Note: the PDK is modified. The flow below ran on IHP SG13G2 with a modified .lib file, in which the cells' delays, pin capacitances and power were randomly rescaled. The results are therefore not those of the original IHP SG13G2. The other PDK files (.lef, .gds, wire RC) are unchanged.

[src/rtl/mac_violation_ctrl_pkg.sv]
// mac_violation_ctrl_pkg: FSM encoding, cause bit indices and parameter defaults
package mac_violation_ctrl_pkg;
  typedef enum logic [1:0] {IDLE, HOLD, RELEASE, LOCKED} state_e;
  localparam int C_DATA = 0;
  localparam int C_TEXT = 1;
  localparam int C_WRITE = 2;
  localparam int C_JMP = 3;
  localparam int HOLD_CYCLES_DEF = 16;
  localparam int LOCK_THRESH_DEF = 4;
endpackage

[src/rtl/mac_hold_timer.sv]
// mac_hold_timer: loadable down-counter timing the cpu_reset hold window
module mac_hold_timer (
  input  logic       clk,
  input  logic       rst_n,
  input  logic       load,
  input  logic       dec,
  input  logic [7:0] load_val,
  output logic       zero
);
  logic [7:0] cnt_q, cnt_d;
  always_comb cnt_d = load ? load_val : (dec && cnt_q != 8'd0) ? cnt_q - 8'd1 : cnt_q;
  always_ff @(posedge clk) cnt_q <= !rst_n ? 8'd0 : cnt_d;
  assign zero = cnt_q == 8'd0;
endmodule

[src/rtl/mac_violation_ctrl.sv]
// mac_violation_ctrl: logs access violations, pulses/holds cpu_reset and locks after repeated violations
module mac_violation_ctrl
  import mac_violation_ctrl_pkg::*;
#(
  parameter int HOLD_CYCLES = HOLD_CYCLES_DEF,
  parameter int LOCK_THRESH = LOCK_THRESH_DEF
) (
  input  logic        clk,
  input  logic        rst_n,
  input  logic        viol_data,
  input  logic        viol_text,
  input  logic        viol_write,
  input  logic        viol_jmp,
  input  logic [15:0] pc,
  input  logic [15:0] data_addr,
  input  logic [15:0] code_addr,
  input  logic        clr_req,
  output logic        clr_ack,
  output logic        cpu_reset,
  output logic [3:0]  cause,
  output logic [15:0] log_pc,
  output logic [15:0] log_addr,
  output logic [7:0]  viol_cnt,
  output logic        locked
);
  state_e state_q, state_d;
  logic cpu_reset_q, cpu_reset_d, clr_ack_q, clr_ack_d, clr_done_q, clr_done_d;
  logic [3:0] cause_q, cause_d, viol_vec;
  logic [15:0] log_pc_q, log_pc_d, log_addr_q, log_addr_d;
  logic [7:0] viol_cnt_q, viol_cnt_d, cnt_inc;
  logic viol, take, clr_go, zero;
  mac_hold_timer u_timer (
    .clk      (clk),
    .rst_n    (rst_n),
    .load     (take),
    .dec      (state_q == HOLD),
    .load_val (8'(HOLD_CYCLES - 1)),
    .zero     (zero)
  );
  always_comb begin
    viol_vec = '0;
    viol_vec[C_DATA] = viol_data;
    viol_vec[C_TEXT] = viol_text;
    viol_vec[C_WRITE] = viol_write;
    viol_vec[C_JMP] = viol_jmp;
    viol = |viol_vec;
    cnt_inc = viol_cnt_q == 8'hff ? viol_cnt_q : viol_cnt_q + 8'd1;
    take = state_q == IDLE && viol;
    clr_go = state_q == IDLE && !viol && clr_req && !clr_done_q;
    state_d = state_q;
    cpu_reset_d = cpu_reset_q;
    case (state_q)
      IDLE: if (take) begin
        state_d = cnt_inc >= 8'(LOCK_THRESH) ? LOCKED : HOLD;
        cpu_reset_d = 1'b1;
      end
      HOLD: if (zero) begin
        state_d = RELEASE;
        cpu_reset_d = 1'b0;
      end
      RELEASE: state_d = IDLE;
      default: cpu_reset_d = 1'b1;
    endcase
    cause_d = take ? viol_vec : clr_go ? 4'd0 : cause_q;
    log_pc_d = take ? pc : clr_go ? 16'd0 : log_pc_q;
    log_addr_d = take ? (viol_data ? data_addr : (viol_text || viol_write) ? code_addr : pc)
               : clr_go ? 16'd0 : log_addr_q;
    viol_cnt_d = take ? cnt_inc : clr_go ? 8'd0 : viol_cnt_q;
    clr_ack_d = clr_go;
    clr_done_d = clr_go || (clr_req && clr_done_q);
  end
  always_ff @(posedge clk) begin
    if (!rst_n) begin
      state_q <= IDLE;
      cpu_reset_q <= 1'b0;
      clr_ack_q <= 1'b0;
      clr_done_q <= 1'b0;
      cause_q <= 4'd0;
      log_pc_q <= 16'd0;
      log_addr_q <= 16'd0;
      viol_cnt_q <= 8'd0;
    end else begin
      state_q <= state_d;
      cpu_reset_q <= cpu_reset_d;
      clr_ack_q <= clr_ack_d;
      clr_done_q <= clr_done_d;
      cause_q <= cause_d;
      log_pc_q <= log_pc_d;
      log_addr_q <= log_addr_d;
      viol_cnt_q <= viol_cnt_d;
    end
  end
  assign clr_ack = clr_ack_q;
  assign cpu_reset = cpu_reset_q;
  assign cause = cause_q;
  assign log_pc = log_pc_q;
  assign log_addr = log_addr_q;
  assign viol_cnt = viol_cnt_q;
  assign locked = state_q == LOCKED;
endmodule

[config.mk]
export PLATFORM = ihp-sg13g2
export DESIGN_NAME = mac_violation_ctrl
export DESIGN_NICKNAME = d
export VERILOG_FILES = /design/src/rtl/mac_violation_ctrl_pkg.sv /design/src/rtl/mac_hold_timer.sv /design/src/rtl/mac_violation_ctrl.sv
export SDC_FILE = /design/constraint.sdc
export NUM_CORES = 1
export LEC_CHECK = 0
export ABC_AREA = 1
export ABC_CLOCK_PERIOD_IN_PS = 3900
export BUFFER_PORTS_ARGS = -buffer_cell sg13g2_buf_2
export CAP_MARGIN = 20
export CORE_ASPECT_RATIO = 0.8
export CORE_MARGIN = 20
export CORE_UTILIZATION = 40
export DETAILED_ROUTE_END_ITERATION = 10
export GPL_TIMING_DRIVEN = 0
export LIB_FILES = /design/modified/sg13g2_stdcell_typ_1p20V_25C.lib
export PLACE_DENSITY_LB_ADDON = 0.2
export SYNTH_ARGS = -nofsm -noshare
export SYNTH_HDL_FRONTEND = slang
export SYNTH_SLANG_ARGS = --single-unit
[constraint.sdc]
create_clock -name clk -period 3.9 [get_ports clk]
set_input_delay 0.39 -clock clk [delete_from_list [all_inputs] [get_ports clk]]
set_output_delay 0.39 -clock clk [all_outputs]
set_load 0.01 [all_outputs]
[ihp-sg13g2_excerpts/config.mk]
# From ihp-sg13g2/config.mk (excerpt)
# The design's config.mk overrides what is set with ?=.
export DONT_USE_CELLS += \
sg13g2_lgcp_1 \
sg13g2_sighold \
sg13g2_slgcp_1 \
sg13g2_dfrbp_2
export CORE_MARGIN ?= 17.5
export PLACE_DENSITY ?= 0.65
export MIN_ROUTING_LAYER    ?= Metal2
export MAX_ROUTING_LAYER    ?= Metal5
[ihp-sg13g2_excerpts/tech.lef]
# From ihp-sg13g2/lef/sg13g2_tech.lef (excerpt)
LAYER Metal2
  TYPE ROUTING ;
  DIRECTION VERTICAL ;
  PITCH 0.48 ;
  WIDTH 0.20 ;
END Metal2
LAYER Metal3
  TYPE ROUTING ;
  DIRECTION HORIZONTAL ;
  PITCH 0.42 ;
  WIDTH 0.20 ;
END Metal3
LAYER Metal4
  TYPE ROUTING ;
  DIRECTION VERTICAL ;
  PITCH 0.48 ;
  WIDTH 0.20 ;
END Metal4
LAYER Metal5
  TYPE ROUTING ;
  DIRECTION HORIZONTAL ;
  PITCH 0.42 ;
  WIDTH 0.20 ;
END Metal5
# From ihp-sg13g2/lef/sg13g2_stdcell.lef (excerpt)
SITE CoreSite
  CLASS CORE ;
  SIZE 0.48 BY 3.78 ;
END CoreSite
[ihp-sg13g2_excerpts/setRC.tcl]
# From ihp-sg13g2/setRC.tcl (excerpt)
# kohm/um and pF/um, for estimates until the routed wires are extracted.
set_layer_rc -layer Metal2 -resistance 2.53519E-03 -capacitance 1.69121E-04
set_layer_rc -layer Metal3 -resistance 1.54329E-03 -capacitance 1.82832E-04
set_layer_rc -layer Metal4 -resistance 6.31424E-04 -capacitance 1.66454E-04
set_layer_rc -layer Metal5 -resistance 6.84051E-04 -capacitance 8.57431E-05
set_wire_rc -signal -resistance 2.07259E-03 -capacitance 1.73072E-04
set_wire_rc -clock -resistance 2.48603E-03 -capacitance 1.44812E-04
[ihp-sg13g2_excerpts/modified/cells.lib]
/* modified .lib (not the original values) */
/* Excerpt of the modified library that the flow read. It holds, for a selection of cell families,
   the type with the most instances after synthesis of run 1. Some cells of the worst setup path
   after layout of run 1 are included. Some of that path's arcs have their delay table, with only
   the index points near the path's slews and loads. Of an arc's conditions, only those that set its
   delay on the path are kept. Further tables are examples, with their first few index points only.
   Everything else is left out. */
/* /design/modified/sg13g2_stdcell_typ_1p20V_25C.lib (modified) */
library (sg13g2_stdcell_typ_1p20V_25C) {
  delay_model : table_lookup;
  capacitive_load_unit (1,pf);
  leakage_power_unit : "1pW";
  time_unit : "1ns";
  voltage_unit : "1V";
  nom_voltage : 1.2;
  power_lut_template (POWER_7x7ds1) {
    variable_1 : input_transition_time;
    variable_2 : total_output_net_capacitance;
  }
  lu_table_template (TIMING_DELAY_7x7ds1) {
    variable_1 : input_net_transition;
    variable_2 : total_output_net_capacitance;
  }
  power_lut_template (passive_POWER_7x1ds1) {
    variable_1 : input_transition_time;
  }
  cell (sg13g2_a21oi_1) {
    area : 9.072;
    cell_leakage_power : 95.0159;
    pin (Y) {
      direction : "output";
      function : "!((A1*A2)+B1)";
      max_capacitance : 0.3;
      timing () {
        related_pin : "B1";
        timing_sense : negative_unate;
        timing_type : combinational;
        when : "(A1 * !A2)";
        cell_rise (TIMING_DELAY_7x7ds1) {
          index_1 ("0.0186, 0.0966");
          index_2 ("0.001, 0.0234, 0.039");
          values ( \
            "0.0575273, 0.231247, 0.348998", \
            "0.0929165, 0.277055, 0.395129" \
          );
        }
      }
      internal_power () {
        related_pin : "B1";
        rise_power (POWER_7x7ds1) {
          index_1 ("0.0186, 0.0966, 0.174");
          index_2 ("0.001, 0.0234, 0.039");
          values ( \
            "0.00273393, 0.0032794, 0.00322908", \
            "0.00266146, 0.00297601, 0.00303457", \
            "0.0028492, 0.00288269, 0.00295523" \
          );
        }
      }
    }
    pin (A1) {
      direction : "input";
      capacitance : 0.00382768;
    }
    pin (A2) {
      direction : "input";
      capacitance : 0.00387285;
    }
    pin (B1) {
      direction : "input";
      capacitance : 0.00365543;
    }
  }
  cell (sg13g2_and2_1) {
    area : 9.072;
    cell_leakage_power : 145.867;
    pin (X) {
      direction : "output";
      function : "(A*B)";
      max_capacitance : 0.3;
      timing () {
        related_pin : "A";
        timing_sense : positive_unate;
        timing_type : combinational;
        cell_rise (TIMING_DELAY_7x7ds1) {
          index_1 ("0.0186, 0.0966");
          index_2 ("0.001, 0.0234");
          values ( \
            "0.0609937, 0.124275", \
            "0.0906082, 0.154785" \
          );
        }
      }
    }
    pin (A) {
      direction : "input";
      capacitance : 0.00310192;
    }
    pin (B) {
      direction : "input";
      capacitance : 0.00309407;
    }
  }
  cell (sg13g2_buf_1) {
    area : 7.2576;
    cell_leakage_power : 86.0473;
    pin (X) {
      direction : "output";
      function : "A";
      max_capacitance : 0.3;
    }
    pin (A) {
      direction : "input";
      capacitance : 0.00301031;
    }
  }
  cell (sg13g2_buf_2) {
    area : 9.072;
    pin (X) {
      direction : "output";
      function : "A";
      max_capacitance : 0.6;
      timing () {
        related_pin : "A";
        timing_sense : positive_unate;
        timing_type : combinational;
        cell_fall (TIMING_DELAY_7x7ds1) {
          index_1 ("0.0186, 0.0966, 0.174");
          index_2 ("0.001, 0.0468");
          values ( \
            "0.0689839, 0.138502", \
            "0.109981, 0.180968", \
            "0.136936, 0.210075" \
          );
        }
      }
    }
    pin (A) {
      direction : "input";
      capacitance : 0.00348362;
    }
  }
  cell (sg13g2_dfrbpq_1) {
    area : 48.9888;
    cell_leakage_power : 454.359;
    pin (Q) {
      direction : "output";
      function : "IQ";
      max_capacitance : 0.3;
      timing () {
        related_pin : "CLK";
        timing_sense : non_unate;
        timing_type : rising_edge;
        cell_rise (TIMING_DELAY_7x7ds1) {
          index_1 ("0.0186, 0.0966, 0.174");
          index_2 ("0.001, 0.0234, 0.039");
          values ( \
            "0.123486, 0.175029, 0.209249", \
            "0.153168, 0.205165, 0.239476", \
            "0.173446, 0.225348, 0.25965" \
          );
        }
      }
    }
    pin (CLK) {
      direction : "input";
      capacitance : 0.00310204;
      internal_power () {
        rise_power (passive_POWER_7x1ds1) {
          index_1 ("0.0186, 0.0966, 0.174");
          values ( \
            "0.0201052, 0.0194021, 0.0194502" \
          );
        }
      }
    }
    pin (D) {
      direction : "input";
      capacitance : 0.00158997;
    }
    pin (RESET_B) {
      direction : "input";
      capacitance : 0.00569706;
    }
    ff (IQ,IQN) {
      clear : "RESET_B'";
      clocked_on : "CLK";
      next_state : "D";
    }
  }
  cell (sg13g2_inv_1) {
    area : 5.4432;
    cell_leakage_power : 69.3035;
    pin (Y) {
      direction : "output";
      function : "!(A)";
      max_capacitance : 0.3;
    }
    pin (A) {
      direction : "input";
      capacitance : 0.00312552;
    }
  }
  cell (sg13g2_inv_2) {
    area : 7.2576;
    pin (Y) {
      direction : "output";
      function : "!(A)";
      max_capacitance : 0.6;
      timing () {
        related_pin : "A";
        timing_sense : negative_unate;
        timing_type : combinational;
        cell_rise (TIMING_DELAY_7x7ds1) {
          index_1 ("0.0186, 0.0966");
          index_2 ("0.001, 0.0468");
          values ( \
            "0.0230675, 0.10875", \
            "0.0434259, 0.163464" \
          );
        }
      }
    }
    pin (A) {
      direction : "input";
      capacitance : 0.00618562;
    }
  }
  cell (sg13g2_nand2_1) {
    area : 7.2576;
    cell_leakage_power : 63.3716;
    pin (Y) {
      direction : "output";
      function : "!(A*B)";
      max_capacitance : 0.3;
    }
    pin (A) {
      direction : "input";
      capacitance : 0.00282821;
    }
    pin (B) {
      direction : "input";
      capacitance : 0.00291856;
    }
  }
  cell (sg13g2_nand2_2) {
    area : 10.8864;
    pin (Y) {
      direction : "output";
      function : "!(A*B)";
      max_capacitance : 0.6;
      timing () {
        related_pin : "A";
        timing_sense : negative_unate;
        timing_type : combinational;
        cell_rise (TIMING_DELAY_7x7ds1) {
          index_1 ("0.174, 0.3294, 0.6408");
          index_2 ("0.001, 0.0468, 0.078");
          values ( \
            "0.0627802, 0.213482, 0.27923", \
            "0.0768392, 0.282107, 0.364929", \
            "0.0917559, 0.381135, 0.49291" \
          );
        }
      }
    }
    pin (A) {
      direction : "input";
      capacitance : 0.00547979;
    }
    pin (B) {
      direction : "input";
      capacitance : 0.00559887;
    }
  }
  cell (sg13g2_nand3_1) {
    area : 9.072;
    pin (Y) {
      direction : "output";
      function : "!(A*B*C)";
      max_capacitance : 0.3;
      timing () {
        related_pin : "B";
        timing_sense : negative_unate;
        timing_type : combinational;
        cell_fall (TIMING_DELAY_7x7ds1) {
          index_1 ("0.174, 0.3294");
          index_2 ("0.001, 0.0234");
          values ( \
            "0.126332, 0.33354", \
            "0.1566, 0.40417" \
          );
        }
      }
    }
    pin (A) {
      direction : "input";
      capacitance : 0.00282217;
    }
    pin (B) {
      direction : "input";
      capacitance : 0.0029493;
    }
    pin (C) {
      direction : "input";
      capacitance : 0.00291959;
    }
  }
  cell (sg13g2_nor2_1) {
    area : 7.2576;
    cell_leakage_power : 88.7281;
    pin (Y) {
      direction : "output";
      function : "!(A+B)";
      max_capacitance : 0.3;
      timing () {
        related_pin : "B";
        timing_sense : negative_unate;
        timing_type : combinational;
        cell_fall (TIMING_DELAY_7x7ds1) {
          index_1 ("0.0186, 0.0966, 0.174, 0.3294");
          index_2 ("0.001, 0.0234, 0.039");
          values ( \
            "0.0197448, 0.0663665, 0.0973899", \
            "0.0388768, 0.107803, 0.141472", \
            "0.0490892, 0.138741, 0.178369", \
            "0.0619823, 0.185003, 0.236075" \
          );
        }
      }
      internal_power () {
        related_pin : "B";
        rise_power (POWER_7x7ds1) {
          index_1 ("0.0186, 0.0966, 0.174");
          index_2 ("0.001, 0.0234");
          values ( \
            "0.00225438, 0.00267604", \
            "0.00217019, 0.00242041", \
            "0.00232571, 0.00239808" \
          );
        }
      }
    }
    pin (A) {
      direction : "input";
      capacitance : 0.00346638;
    }
    pin (B) {
      direction : "input";
      capacitance : 0.00332773;
    }
  }
  cell (sg13g2_tiehi) {
    area : 7.2576;
    cell_leakage_power : 51.0982;
    pin (L_HI) {
      direction : "output";
      function : "1";
    }
  }
  cell (sg13g2_xnor2_1) {
    area : 14.5152;
    cell_leakage_power : 136.337;
    pin (Y) {
      direction : "output";
      function : "!(A^B)";
      max_capacitance : 0.3;
      timing () {
        related_pin : "A";
        timing_sense : non_unate;
        timing_type : combinational;
        cell_rise (TIMING_DELAY_7x7ds1) {
          index_1 ("0.0186, 0.0966, 0.174");
          index_2 ("0.001, 0.0234");
          values ( \
            "0.055484, 0.190143", \
            "0.0835766, 0.222955", \
            "0.101028, 0.251294" \
          );
        }
      }
    }
    pin (A) {
      direction : "input";
      capacitance : 0.00663371;
    }
    pin (B) {
      direction : "input";
      capacitance : 0.00600421;
    }
  }
}
# results with the modified .lib
Word level (Yosys, flattened, before mapping)
Index checks and enable logic that the tools add are counted.
{"block": "word_totals", "register_bits": 57, "in_bits": 55, "output_inout_bits": 47, "word_cells": 60}
{"block": "op_classes", "n_addsub": 2, "n_lt_le_gt_ge": 1, "eq_ne": 6, "n_mux": 19, "bitwise_logic": 2, "n_reduce_logical": 20}
{"operator": "2-to-1 mux 16 bit", "count": 5}
{"operator": "2-to-1 mux 8 bit", "count": 3}
{"operator": "2-to-1 mux 4 bit", "count": 4}
{"operator": "adder 8 x 1 -> 8 bit, second input constant", "count": 1}
{"operator": "equality test 8 bit, second input constant", "count": 1}
{"operator": "greater-or-equal comparator 8 x 3 -> 1 bit, second input constant", "count": 1}
{"operator": "logical NOT 8 bit", "count": 1}
{"operator": "nonzero test 8 bit", "count": 1}
{"operator": "subtractor 8 x 1 -> 8 bit, second input constant", "count": 1}
{"operator": "logical AND 1 bit", "count": 6}
{"operator": "2-to-1 mux 2 bit", "count": 3}
{"operator": "case mux 2 bit (3 select lines)", "count": 1}
{"operator": "AND reduction 3 bit", "count": 2}
{"operator": "equality test 2 bit, second input constant", "count": 2}
{"operator": "nonzero test 2 bit", "count": 2}
{"operator": "OR reduction 4 bit", "count": 1}
{"operator": "case mux 1 bit (3 select lines)", "count": 1}
{"operator": "nonzero test 3 bit", "count": 1}
{"operator": "equality test 2 x 1 -> 1 bit, second input constant", "count": 1}
{"operator": "logical NOT 1 bit", "count": 2}
{"operator": "logical NOT 2 bit", "count": 1}
{"operator": "logical OR 1 bit", "count": 2}
{"operator": "2-to-1 mux 1 bit", "count": 2}
{"operator": "!= test 2 x 1 -> 1 bit, second input constant", "count": 1}
{"operator": "other kinds (3)", "count": 4}

Longest topological paths before layout
Gate-level depths: netlist of run 1.
{"block": "depth", "ltp_word": 7, "depth_mapped": 9, "mapped_depth_nobuf": 9}

Cells and area by module
A second synthesis of run 1 with hierarchy kept.
{"block": "hier_totals", "hier_cells": 443, "area_unflattened_um2": 5974.8}
{"module": "mac_violation_ctrl", "instances": 1, "cells_per_inst": 354, "area_per_inst_um2": 4924.3, "seq_area_each_um2": 2400.5}
{"module": "mac_hold_timer", "instances": 1, "cells_per_inst": 89, "area_per_inst_um2": 1050.5, "seq_area_each_um2": 391.9}

Worst setup path after synthesis of run 1
Ideal clock, no wire load.
{"block": "synth_timing", "path_type": "input -> register", "start": "input viol_write", "end": "register viol_cnt_q[5], in the netlist viol_cnt[5]", "setup_time_ns": 0.094, "arrival_time_ns": 1.410, "required_ns": 3.806, "setup_slack_ns": 2.396, "stages": 9, "path_buffers": 1, "path_cell_list": "nor2_2 -> nand3_1 -> nand2_2 -> inv_2 -> nor2_2 -> buf_8 -> nand2_1 -> nor2b_1 -> nor2b_1"}
{"block": "synth_via", "elab_chain_len": 6, "elab_cells_between_ends": 8}
{"element": "start, declared", "line": "mac_violation_ctrl.sv:12", "rtl": "input logic viol_write,"}
{"element": "OR reduction 4 bit (*)", "line": "mac_violation_ctrl.sv:46", "rtl": "viol = |viol_vec;"}
{"element": "logical NOT 1 bit", "line": "mac_violation_ctrl.sv:49", "rtl": "clr_go = state_q == IDLE && !viol && clr_req && !clr_done_q;"}
{"element": "logical AND 1 bit (3 in a row)", "line": "mac_violation_ctrl.sv:49"}
{"element": "nonzero test 2 bit (no line)"}
{"element": "end signal, assigned", "line": "mac_violation_ctrl.sv:90", "rtl": "viol_cnt_q <= viol_cnt_d;"}
{"element": "end, declared", "line": "mac_violation_ctrl.sv:30", "rtl": "logic [7:0] viol_cnt_q, viol_cnt_d, cnt_inc;"}
Every way passes the cells marked *; elsewhere a longest branch is shown, timed or not.
A chain may end at the register's enable or synchronous reset.

Worst setup path in the final report of run 1
{"block": "layout_timing", "start": "input viol_data", "end": "register log_pc_q[11], in the netlist log_pc[11]"}
{"block": "layout_via", "elab_chain_len": 6, "elab_cells_between_ends": 8}
{"element": "start, declared", "line": "mac_violation_ctrl.sv:10", "rtl": "input logic viol_data,"}
{"element": "OR reduction 4 bit (*)", "line": "mac_violation_ctrl.sv:46"}
{"element": "logical NOT 1 bit", "line": "mac_violation_ctrl.sv:49"}
{"element": "logical AND 1 bit (3 in a row)", "line": "mac_violation_ctrl.sv:49"}
{"element": "nonzero test 2 bit (no line)"}
{"element": "end signal, assigned", "line": "mac_violation_ctrl.sv:88", "rtl": "log_pc_q <= log_pc_d;"}
{"element": "end, declared", "line": "mac_violation_ctrl.sv:29", "rtl": "logic [15:0] log_pc_q, log_pc_d, log_addr_q, log_addr_d;"}
Marks and branches as above.

The excerpt's cells in the synthesized netlist of run 1
{"cell": "nor2_1", "count": 127, "total_area_um2": 921.7}
{"cell": "dfrbpq_1", "count": 57, "total_area_um2": 2792.4}
{"cell": "a21oi_1", "count": 39, "total_area_um2": 353.8}
{"cell": "inv_1", "count": 39, "total_area_um2": 212.3}
{"cell": "nand2_1", "count": 14, "total_area_um2": 101.6}
{"cell": "buf_1", "count": 12, "total_area_um2": 87.1}
{"cell": "xnor2_1", "count": 6, "total_area_um2": 87.1}
{"cell": "nand3_1", "count": 3, "total_area_um2": 27.2}
{"cell": "and2_1", "count": 2, "total_area_um2": 18.1}
{"cell": "inv_2", "count": 2, "total_area_um2": 14.5}
{"cell": "nand2_2", "count": 1, "total_area_um2": 10.9}
{"cell": "buf_2", "count": 1, "total_area_um2": 9.1}
{"cell": "tiehi", "count": 1, "total_area_um2": 7.3}
{"cell": "other types (7)", "count": 112, "total_area_um2": 1121.3}
{"cell": "total", "count": 416, "total_area_um2": 5764.3}

Worst setup path after layout of run 1, arc by arc
Loads are pin plus wire capacitance. Wire resistance can move a delay away from a plain table lookup.
{"block": "layout_launch", "path_type": "input -> register", "input_arrival_ns": 0.3900}
{"cell": "buf_2", "pins": "A -> X", "edge_in_out": "fall -> fall", "input_wire_delay_ns": 0.0001, "in_slew_ns": 0.0003, "load_pF": 0.0430, "arc_delay_ns": 0.1222, "t_out_ns": 0.5124}
{"cell": "inv_2", "pins": "A -> Y", "edge_in_out": "fall -> rise", "input_wire_delay_ns": 0.0007, "in_slew_ns": 0.0879, "load_pF": 0.0078, "arc_delay_ns": 0.0585, "t_out_ns": 0.5716}
{"cell": "buf_1", "pins": "A -> X", "edge_in_out": "rise -> rise", "input_wire_delay_ns": 0.0000, "in_slew_ns": 0.0453, "load_pF": 0.0444, "arc_delay_ns": 0.2091, "t_out_ns": 0.7808}
{"cell": "nand3_1", "pins": "B -> Y", "edge_in_out": "rise -> fall", "input_wire_delay_ns": 0.0003, "in_slew_ns": 0.2098, "load_pF": 0.0190, "arc_delay_ns": 0.3071, "t_out_ns": 1.0883}
{"cell": "nand2_2", "pins": "A -> Y", "edge_in_out": "fall -> rise", "input_wire_delay_ns": 0.0002, "in_slew_ns": 0.2553, "load_pF": 0.0173, "arc_delay_ns": 0.1337, "t_out_ns": 1.2221}
{"cell": "buf_2", "pins": "A -> X", "edge_in_out": "rise -> rise", "input_wire_delay_ns": 0.0001, "in_slew_ns": 0.1090, "load_pF": 0.0172, "arc_delay_ns": 0.1386, "t_out_ns": 1.3608}
{"cell": "buf_1", "pins": "A -> X", "edge_in_out": "rise -> rise", "input_wire_delay_ns": 0.0001, "in_slew_ns": 0.0541, "load_pF": 0.0461, "arc_delay_ns": 0.2187, "t_out_ns": 1.5797}
{"cell": "buf_1", "pins": "A -> X", "edge_in_out": "rise -> rise", "input_wire_delay_ns": 0.0008, "in_slew_ns": 0.2177, "load_pF": 0.0198, "arc_delay_ns": 0.1907, "t_out_ns": 1.7712}
{"cell": "buf_1", "pins": "A -> X", "edge_in_out": "rise -> rise", "input_wire_delay_ns": 0.0003, "in_slew_ns": 0.1023, "load_pF": 0.0385, "arc_delay_ns": 0.2178, "t_out_ns": 1.9893}
{"cell": "nor2_1", "pins": "B -> Y", "edge_in_out": "rise -> fall", "input_wire_delay_ns": 0.0004, "in_slew_ns": 0.1831, "load_pF": 0.0063, "arc_delay_ns": 0.0715, "t_out_ns": 2.0612}
{"cell": "a21oi_1", "pins": "B1 -> Y", "edge_in_out": "fall -> rise", "input_wire_delay_ns": 0.0001, "in_slew_ns": 0.0490, "load_pF": 0.0049, "arc_delay_ns": 0.1022, "t_out_ns": 2.1635}
{"cell": "nor2_1", "pins": "B -> Y", "edge_in_out": "rise -> fall", "input_wire_delay_ns": 0.0000, "in_slew_ns": 0.0931, "load_pF": 0.0032, "arc_delay_ns": 0.0448, "t_out_ns": 2.2083}
{"block": "layout_capture", "arrival_time_ns": 2.2084, "required_ns": 4.2361, "setup_slack_ns": 2.0278}

# results with the modified .lib
==> results of run 1 <==
## power by group
part | switching, mW | internal, mW | total [mW]
registers | 0.0618 | 1.80 | 1.86
clock network | 0.211 | 0.576 | 0.787
logic | 0.396 | 0.414 | 0.810
## area by class of cell
type,instances,area share (%)
flip-flops and latches,57,36.4
multi-input cells,300,33.2
repair buffers,123,14.0
tie cells,57,5.39
clock buffers,17,5.11
inverters,41,2.95
plain buffers,17,2.48
clock inverters,7,0.496
## sequential cells by signal, summed over array words and instances, names as in the netlist
register       flops
log_addr          16
log_pc            16
u_timer.cnt_q      8
viol_cnt           8
cause              4
state_q            2
clr_ack            1
clr_done_q         1
cpu_reset          1
## through the flow
| stage | setup WS, ns | utilization [%] | hold WS [ns] |
|---|---|---|---|
| floorplan | 2.40 | - | 0.246 |
| global placement | 2.03 | 51.9 | 0.252 |
| detailed placement | 1.60 | 53.0 | 0.256 |
| CTS | 2.04 | 56.2 | 0.102 |
| global route | 1.87 | 56.2 | 0.0910 |
| finish | 2.03 | 56.2 | 0.118 |
## cells by family after synthesis
| group | Yosys count | share of synthesized area [%] |
|---|---|---|
| flip-flops | 57 | 48.4 |
| XOR/XNOR | 6 | 1.51 |
| AO/OA/AOI/OAI | 39 | 6.14 |
| AND/OR/NAND/NOR | 255 | 36.5 |
| other | 1 | 0.126 |
| buffers and inverters | 58 | 7.24 |
## layer usage
layer | track usage (%) | vias to the layer above
Metal5 | 0 | -
Metal4 | 0.0178 | 0
Metal3 | 12.3 | 69
Metal2 | 18.3 | 1315
Metal1 | - | 1703
## synth_stat cells, drive strengths merged
cell and count:
nor3 50, nor2 129, dfrbpq 57, nand3b 3
xnor2 6, a21oi 39, inv 41, nor4 2
and2 2, nand2 15, nand3 3, nor2b 51
tiehi 1, buf 17
## worst max-delay path by stage
| stage | start | to | slack [ns] | depth (start not counted) |
|---|---|---|---|---|
| 2_1_floorplan | viol_write | viol_cnt[5]$_SDFFE_PN0P_ | 2.40 | 9 |
| 3_3_place_gp | viol_data | log_pc[8]$_SDFFE_PN0P_ | 2.03 | 9 |
| 3_5_place_dp | viol_data | log_pc[11]$_SDFFE_PN0P_ | 1.60 | 12 |
| 4_1_cts | viol_data | log_pc[11]$_SDFFE_PN0P_ | 2.04 | 12 |
| 5_1_grt | viol_data | log_pc[11]$_SDFFE_PN0P_ | 1.87 | 12 |
| 6_report | viol_data | log_pc[11]$_SDFFE_PN0P_ | 2.03 | 12 |
## worst max-delay path, cell delays in order
cell and delay (ns):
buf_2 0.12, inv_2 0.06, buf_1 0.21, nand3_1 0.31
nand2_2 0.13, buf_2 0.14, buf_1 0.22, buf_1 0.19
buf_1 0.22, nor2_1 0.07, a21oi_1 0.10, nor2_1 0.04
==> flow_summary.toml, run 1 <==
[run_status]
status = "finished, violations left"
violations = "fanout limit"

[min_path]
hold_path_end = "clr_ack$_SDFF_PN0_"
min_from = "rst_n"
hold_path_class = "primary input to flip-flop"
worstHoldPathCells = 2

[critical_path]
crit_path_start_kind = "primary input"
rr_startpoint = "state_q[1]$_SDFFE_PN0P_"
ff2ff_setup_slack_ns = 2.36
critPathCaptureType = "flip-flop"
critPathMaxFanout = 8
critPathKind = "primary input to flip-flop"
rr_endpoint = "viol_cnt[5]$_SDFFE_PN0P_"
crit_required_ns = 4.24
r2r_cells = 9
arrival_ns = 2.21

[floorplan]
core.rowCount = 27
fp.dieW_um = 174
design.core.area_um2 = 13700
die-area_um2 = 25700
die_h_um = 147
pin_count = 102
initial_utilization_pct = 42.2
nWellTaps = 0

[cts]
cts_tree = "done"
cts_buffer_depth = 2
clockRootBuffer = "buf_4"
numClockSinks = 57
cts_setup_buffers = 0
cts_resized = 0
ctsHoldBuffers = 0
worstSkewPairLatency_ns = 0.43
cts_inserted_buffers = 17
cts_max_level = 4
cts.clk_slew.worst_paths_ns = 0.04

[sta]
fin_crit_ns = 1.87
drv_fanout = 1
maxSlewViolCount = 0
max_freq_ghz = 0.534
clock_skew_ns = 0.00503
fin_tns_setup_ns = 0
hold_viol_final = 0
grt_setup_unrepaired = "no"
post-route-period-util_pct = 48.0
max-slew-margin-rel_pct = 88.7
tightest_slew_ns = 0.282
setup_violations = 0

[global_routing]
grt_max_degree = 17
grt_pass1_wl_um = 21200
grt_util_all_layers_pct = 7.46
grt-ovfl-total = 0
antenna_found_initial = 0
grt_pass1_vias = 3209

[finish]
nets = 669
syn_to_final_growth_pct = 33.2
multi_input_comb_area_um2 = 2550
drive_above_1_share_pct = 21.2
nFillCells = 828
final-instance-count-excl-fill = 619
final_area_um2 = 7680
mostFrequentLayoutCell = "nor2_1"
final_cell_mix = "127 x nor2_1, 102 x buf_2, 57 x dfrbpq_1, 57 x tiehi, 51 x nor2b_1"
antenna_cells = 0
layout.area.seq_um2 = 2790

[route]
wl_metal4_um = 296
routed.top_layer = "Metal4"
wl_metal3_um = 6240
drtAntennaViolNets = 0
wirelength_metal2_um = 7250
drc_errors = 0
dr_total_vias = 3087
drt_wl_total_um = 13800
firstDrtPassIters = 4
wl_per_cell_um = 22.3
dr.first_iter.drc_count = 103
routed_via_density = 4.99

[synthesis]
synth_cell_types = 20
ys_seq_area_share_pct = 48.4
avgSynthCellArea_um2 = 13.9
netlist_area_um2 = 5760
ys_ff_latch = 57
yosysTopAreaCellShare_pct = 48.4
synthTopCellsByArea = "dfrbpq_1 48%, nor2_1 16%, nor2b_1 8.0%"
netlist_instances = 416
yosysTopAreaCell = "dfrbpq_1"
yosysWarnings = 1

[flow_run]
cap_violations = 0

[power_and_ir_drop]
peakVddDrop_v = 0.00527
power_density_nw_per_um2 = 450
power_mw = 3.46
leakagePower_nw = 358

[place]
io_buffer_count = 101
placed_area_um2 = 7250
gp_congestion = 0.524
place_hpwl_um = 11400
placed_cells = 595
Note: power is estimated with default switching activity, not from simulation.
==> inputs of run 2 (changes only) <==
- ABC_CLOCK_PERIOD_IN_PS: 3900 -> 1600
- clock period: 3.9 -> 1.6 ns (I/O delays scaled with it)
# results with the modified .lib
==> run 2 against run 1 <==
Net effect:
- the flow still finishes with violations (fanout limit)
- sequential share of layout area shrank 1.2 points
- final area is 3.5% higher
- worst setup slack got worse by 1.9 ns
- via count up 2.0%
- total power grew 150%
- final cell count up 3.1%
- core utilization grew 2.0 points
- critical path type is now flip-flop to flip-flop
- highest routed layer unchanged
- clock-buffer cell count stayed put
- non-clock buffer count is 19 higher
- global-route usage rose by 0.061 points
==> flow_summary.toml, run 2 (synthesis gave the netlist of run 1 again) <==
[run_status]
status = "finished, violations left"
violations = "fanout limit"

[route]
firstDrtPassIters = 4
drc_errors = 0
drtAntennaViolNets = 0
wl_per_cell_um = 22.0
dr.first_iter.drc_count = 113
drt_wl_total_um = 14000
dr_total_vias = 3149
routed_via_density = 4.94

[power_and_ir_drop]
power_mw = 8.49
power_density_nw_per_um2 = 1070
peakVddDrop_v = 0.0140
leakagePower_nw = 347

[sta]
max_freq_ghz = 0.692
hold_viol_final = 0
fin_tns_setup_ns = 0
tightest_slew_ns = 0.270
grt_setup_unrepaired = "no"
max-slew-margin-rel_pct = 89.2
maxSlewViolCount = 0
clock_skew_ns = 0.00481
drv_fanout = 1
fin_crit_ns = 1.44
setup_violations = 0
post-route-period-util_pct = 90.3
layout_setup_ws_ns = 0.156

[cts]
cts_buffer_depth = 2
clockRootBuffer = "buf_4"
cts_inserted_buffers = 17
worstSkewPairLatency_ns = 0.43
cts.clk_slew.worst_paths_ns = 0.04
cts_tree = "done"
numClockSinks = 57
cts_max_level = 4

[min_path]
hold_path_class = "primary input to flip-flop"
min_from = "data_addr[8]"

[floorplan]
die_h_um = 147
design.core.area_um2 = 13700
fp.dieW_um = 174
core.rowCount = 27
nWellTaps = 0
die-area_um2 = 25700
pin_count = 102
initial_utilization_pct = 42.2

[critical_path]
rr_startpoint = "u_timer.cnt_q[0]$_SDFFE_PN0P_"
critPathMaxFanout = 8
crit_path_start_kind = "flip-flop"
arrival_ns = 1.79
ff2ff_setup_slack_ns = 0.16
setup.worst_path.start = "u_timer.cnt_q[0]$_SDFFE_PN0P_"
critPathKind = "flip-flop to flip-flop"
crit_required_ns = 1.94
critPathCaptureType = "flip-flop"

[finish]
final_cell_mix = "127 x nor2_1, 104 x buf_2, 57 x dfrbpq_1, 57 x tiehi, 51 x nor2b_1"
syn_to_final_growth_pct = 37.9
nets = 688
finish.utilization_pct = 58.2
drive_above_1_share_pct = 21.2
antenna_cells = 0
mostFrequentLayoutCell = "nor2_1"
nFillCells = 813

[global_routing]
grt_util_all_layers_pct = 7.52
grt_pass1_wl_um = 21400
antenna_found_initial = 0
grt-ovfl-total = 0
grt_pass1_vias = 3281
grt_max_degree = 17

[place]
place_ws_ns = -0.474
place_hpwl_um = 11400
io_buffer_count = 101
gp_congestion = 0.524

[flow_run]
cap_violations = 0
-- run 2: cell count changes in the layout (fill, tap and decap cells not counted) --
| cell | change |
|---|---|
| dlygate4sd3_1 | +14 |
| buf_1 | +3 |
| inv_2 | +2 |
| buf_2 | +2 |
| inv_1 | -2 |
-- run 2: path summary, 6_finish.rpt --
| kind | depth (start not counted) | endpoint |
|---|---|---|
| max | 9 | u_timer.cnt_q[1]$_SDFFE_PN0P_ |
| min | 5 | log_addr[8]$_SDFFE_PN0P_ |
| max reg2reg | 9 | u_timer.cnt_q[1]$_SDFFE_PN0P_ |
| min reg2reg | 2 | cpu_reset$_SDFFE_PN0P_ |
-- run 2: power by group --
group | internal, mW | switching [mW]
sequential | 4.38 | 0.151
combinational | 1.06 | 0.976
clock | 1.40 | 0.516
-- run 2: cell type report --
| type | instances | area (µm²) | share of cell area (%) |
|---|---|---|---|
| flip-flops and latches | 57 | 2790 | 35.1 |
| multi-input cells | 300 | 2550 | 32.0 |
| repair buffers | 142 | 1340 | 16.9 |
| tie cells | 57 | 414 | 5.20 |
| clock buffers | 17 | 392 | 4.93 |
| inverters | 41 | 230 | 2.90 |
| plain buffers | 17 | 191 | 2.40 |
| clock inverters | 7 | 38.1 | 0.479 |
-- run 2: layer usage --
metal / track usage (%) / vias to the layer above / wire length, µm
Metal5: 0 / - / 0
Metal3: 12.4 / 63 / 6260
Metal2: 18.4 / 1346 / 7500
Metal4: 0.0178 / 0 / 277
Metal1: - / 1740 / -
-- run 2: per-stage QoR --
step,area [µm²],cells,hold WS [ns]
global route,7950,638,0.00245
floorplan,6170,472,0.237
CTS,7880,632,0.00213
finish,7950,638,0.0100
detailed placement,7250,595,0.256
global placement,7090,573,0.252
-- run 2: repair_timing --
| action | CTS | global route |
|---|---|---|
| endpoints found under the setup margin | 11 | 34 |
| pin swaps | 1 | 4 |
| gates cloned | 0 | 0 |
| setup buffers | 1 | 4 |
| endpoints found under the hold margin | 12 | 2 |
| resized for setup | 0 | 4 |
| hold buffers | 12 | 2 |
-- run 2: worst max-delay path, stage by stage (launching register included) --
cell,delay (ns)
dfrbpq_1,0.17
nor2_1,0.16
nand3_1,0.22
nor3_1,0.16
nor2_1,0.07
buf_1,0.18
nor2_1,0.19
and2_1,0.13
nor2_1,0.04
nor2_1,0.04
==> inputs of run 3 (changes only) <==
- REMOVE_ABC_BUFFERS: not set -> 1
# results with the modified .lib
==> run 3 against run 2 <==
Net effect:
- the flow still finishes with violations (fanout limit)
- global-route usage down 0.054 points
- worst hold slack is essentially flat
- critical path type is now primary input to flip-flop
- register-to-register slack improved by 0.04 ns
==> flow_summary.toml, run 3 (synthesis gave the netlist of run 1 again) <==
[floorplan]
design.core.area_um2 = 13700
die_h_um = 147
initial_utilization_pct = 42.2
die-area_um2 = 25700
nWellTaps = 0
fp.dieW_um = 174
pin_count = 102
core.rowCount = 27

[critical_path]
critPathMaxFanout = 8
critPathCaptureType = "flip-flop"
ff2ff_setup_slack_ns = 0.20
rr_endpoint = "u_timer.cnt_q[5]$_SDFFE_PP0P_"
r2r_cells = 9
rr_startpoint = "u_timer.cnt_q[0]$_SDFFE_PN0P_"
crit_required_ns = 1.93
crit_path_start_kind = "primary input"
arrival_ns = 1.80
critPathKind = "primary input to flip-flop"

[finish]
antenna_cells = 0
final_cell_mix = "127 x nor2_1, 104 x buf_2, 57 x dfrbpq_1, 57 x tiehi, 51 x nor2b_1"
nFillCells = 774
syn_to_final_growth_pct = 39.5
final-instance-count-excl-fill = 636
nets = 686
mostFrequentLayoutCell = "nor2_1"
drive_above_1_share_pct = 21.7

[sta]
clock_skew_ns = 0.00289
hold_viol_final = 0
max_freq_ghz = 0.682
tightest_slew_ns = 0.274
maxSlewViolCount = 0
fin_crit_ns = 1.47
setup_violations = 0
drv_fanout = 1
grt_setup_unrepaired = "no"
max-slew-margin-rel_pct = 89.1
post-route-period-util_pct = 91.6

[route]
wl_metal3_um = 5780
firstDrtPassIters = 4
wirelength_metal2_um = 7860
dr_total_vias = 3169
routed_via_density = 4.98
drc_errors = 0
wl_per_cell_um = 21.8
drtAntennaViolNets = 0
drt_wl_total_um = 13800
wl_metal4_um = 202
dr.first_iter.drc_count = 190

[power_and_ir_drop]
leakagePower_nw = 351
power_mw = 8.48
power_density_nw_per_um2 = 1050
peakVddDrop_v = 0.0115

[min_path]
hold_path_class = "primary input to flip-flop"
hold_path_end = "log_pc[2]$_SDFFE_PN0P_"
worstHoldPathCells = 5
min_from = "pc[2]"

[global_routing]
grt_pass1_vias = 3255
grt-ovfl-total = 0
grt_max_degree = 17
grt_util_all_layers_pct = 7.47
grt_pass1_wl_um = 21400
antenna_found_initial = 0

[cts]
cts_inserted_buffers = 17
cts_buffer_depth = 2
worstSkewPairLatency_ns = 0.43
cts_max_level = 4
numClockSinks = 57
cts_tree = "done"
cts.clk_slew.worst_paths_ns = 0.04
clockRootBuffer = "buf_4"

[run_status]
status = "finished, violations left"
violations = "fanout limit"

[flow_run]
cap_violations = 0

[place]
io_buffer_count = 101
placed_cells = 589
gp_congestion = 0.532
place_hpwl_um = 10900
==> run 3: cell types whose count changed in the layout (fill, tap and decap cells not counted) <==
cell / previous run / this run
buf_1: 37 / 23
dlygate4sd3_1: 14 / 21
buf_4: 1 / 5
inv_2: 4 / 1
inv_1: 44 / 46
buf_8: 20 / 21
inv_4: 0 / 1
==> run 3: critical path, stage by stage <==
cell and delay (ns):
buf_2 0.11, buf_8 0.13, inv_4 0.07, buf_8 0.11, nand3_1 0.16, nand2_2 0.12
buf_8 0.13, inv_2 0.04, buf_2 0.14, nor2_2 0.14, buf_8 0.14, buf_4 0.14
a21oi_1 0.11, nor2_1 0.08
==> run 3: final cells by class <==
cell class	instances	area, µm²	share of cell area (%)
Tie cell	57	414	5.14
Sequential cell	57	2790	34.7
Clock buffer	17	392	4.87
Clock inverter	7	38.1	0.474
Inverter	41	230	2.86
Timing Repair Buffer	157	1630	20.3
Multi-Input combinational cell	300	2550	31.7
==> run 3: worst max path at each step <==
stage / slack [ns] / depth (start not counted) / to / start
4_1_cts: -0.009 / 14 / log_addr[4]$_SDFFE_PN0P_ / viol_data
5_1_grt: 0.02 / 15 / viol_cnt[5]$_SDFFE_PN0P_ / viol_data
3_3_place_gp: -1.81 / 8 / log_addr[1]$_SDFFE_PN0P_ / viol_data
6_report: 0.13 / 14 / log_addr[4]$_SDFFE_PN0P_ / viol_data
3_5_place_dp: -1.48 / 15 / log_addr[4]$_SDFFE_PN0P_ / viol_data
2_1_floorplan: -0.59 / 7 / cause[0]$_SDFFE_PN0P_ / viol_write
==> run 3: power breakdown <==
part | switching, mW | internal (mW)
Combinational | 0.973 | 1.08
Sequential | 0.147 | 4.38
Clock | 0.488 | 1.40
Total | 1.61 | 6.87
==> run 3: per-layer routing <==
metal / global-route usage [%] / vias up / share of wire (%)
Metal4: 0 / 0 / 1.5
Metal2: 20.1 / 1390 / 57
Metal3: 10.9 / 43 / 42
Metal5: 0 / - / 0
Metal1: - / 1736 / -
==> run 3: stage by stage <==
stage / util (%) / setup TNS [ns] / worst slack [ns] / area (µm²) / hold slack [ns]
2_1_floorplan: - / -25.20 / -0.593 / 5980 / 0.237
3_3_place_gp: 50.5 / -84.64 / -1.81 / 6900 / 0.254
3_5_place_dp: 52.2 / -66.62 / -1.48 / 7140 / 0.259
4_1_cts: 58.4 / -0.0103 / -0.00869 / 7980 / 0.000581
5_1_grt: 58.8 / 0 / 0.0238 / 8040 / 0.0106
6_report: 58.8 / 0 / 0.134 / 8040 / 0.0104
==> run 3: repair_timing <==
item / in CTS / in global routing
pin swaps: 1 / 2
gates resized for setup: 18 / 9
setup buffers: 3 / 0
hold endpoints to repair: 21 / 0
endpoints found under the setup margin: 53 / 36
hold buffers: 21 / 0
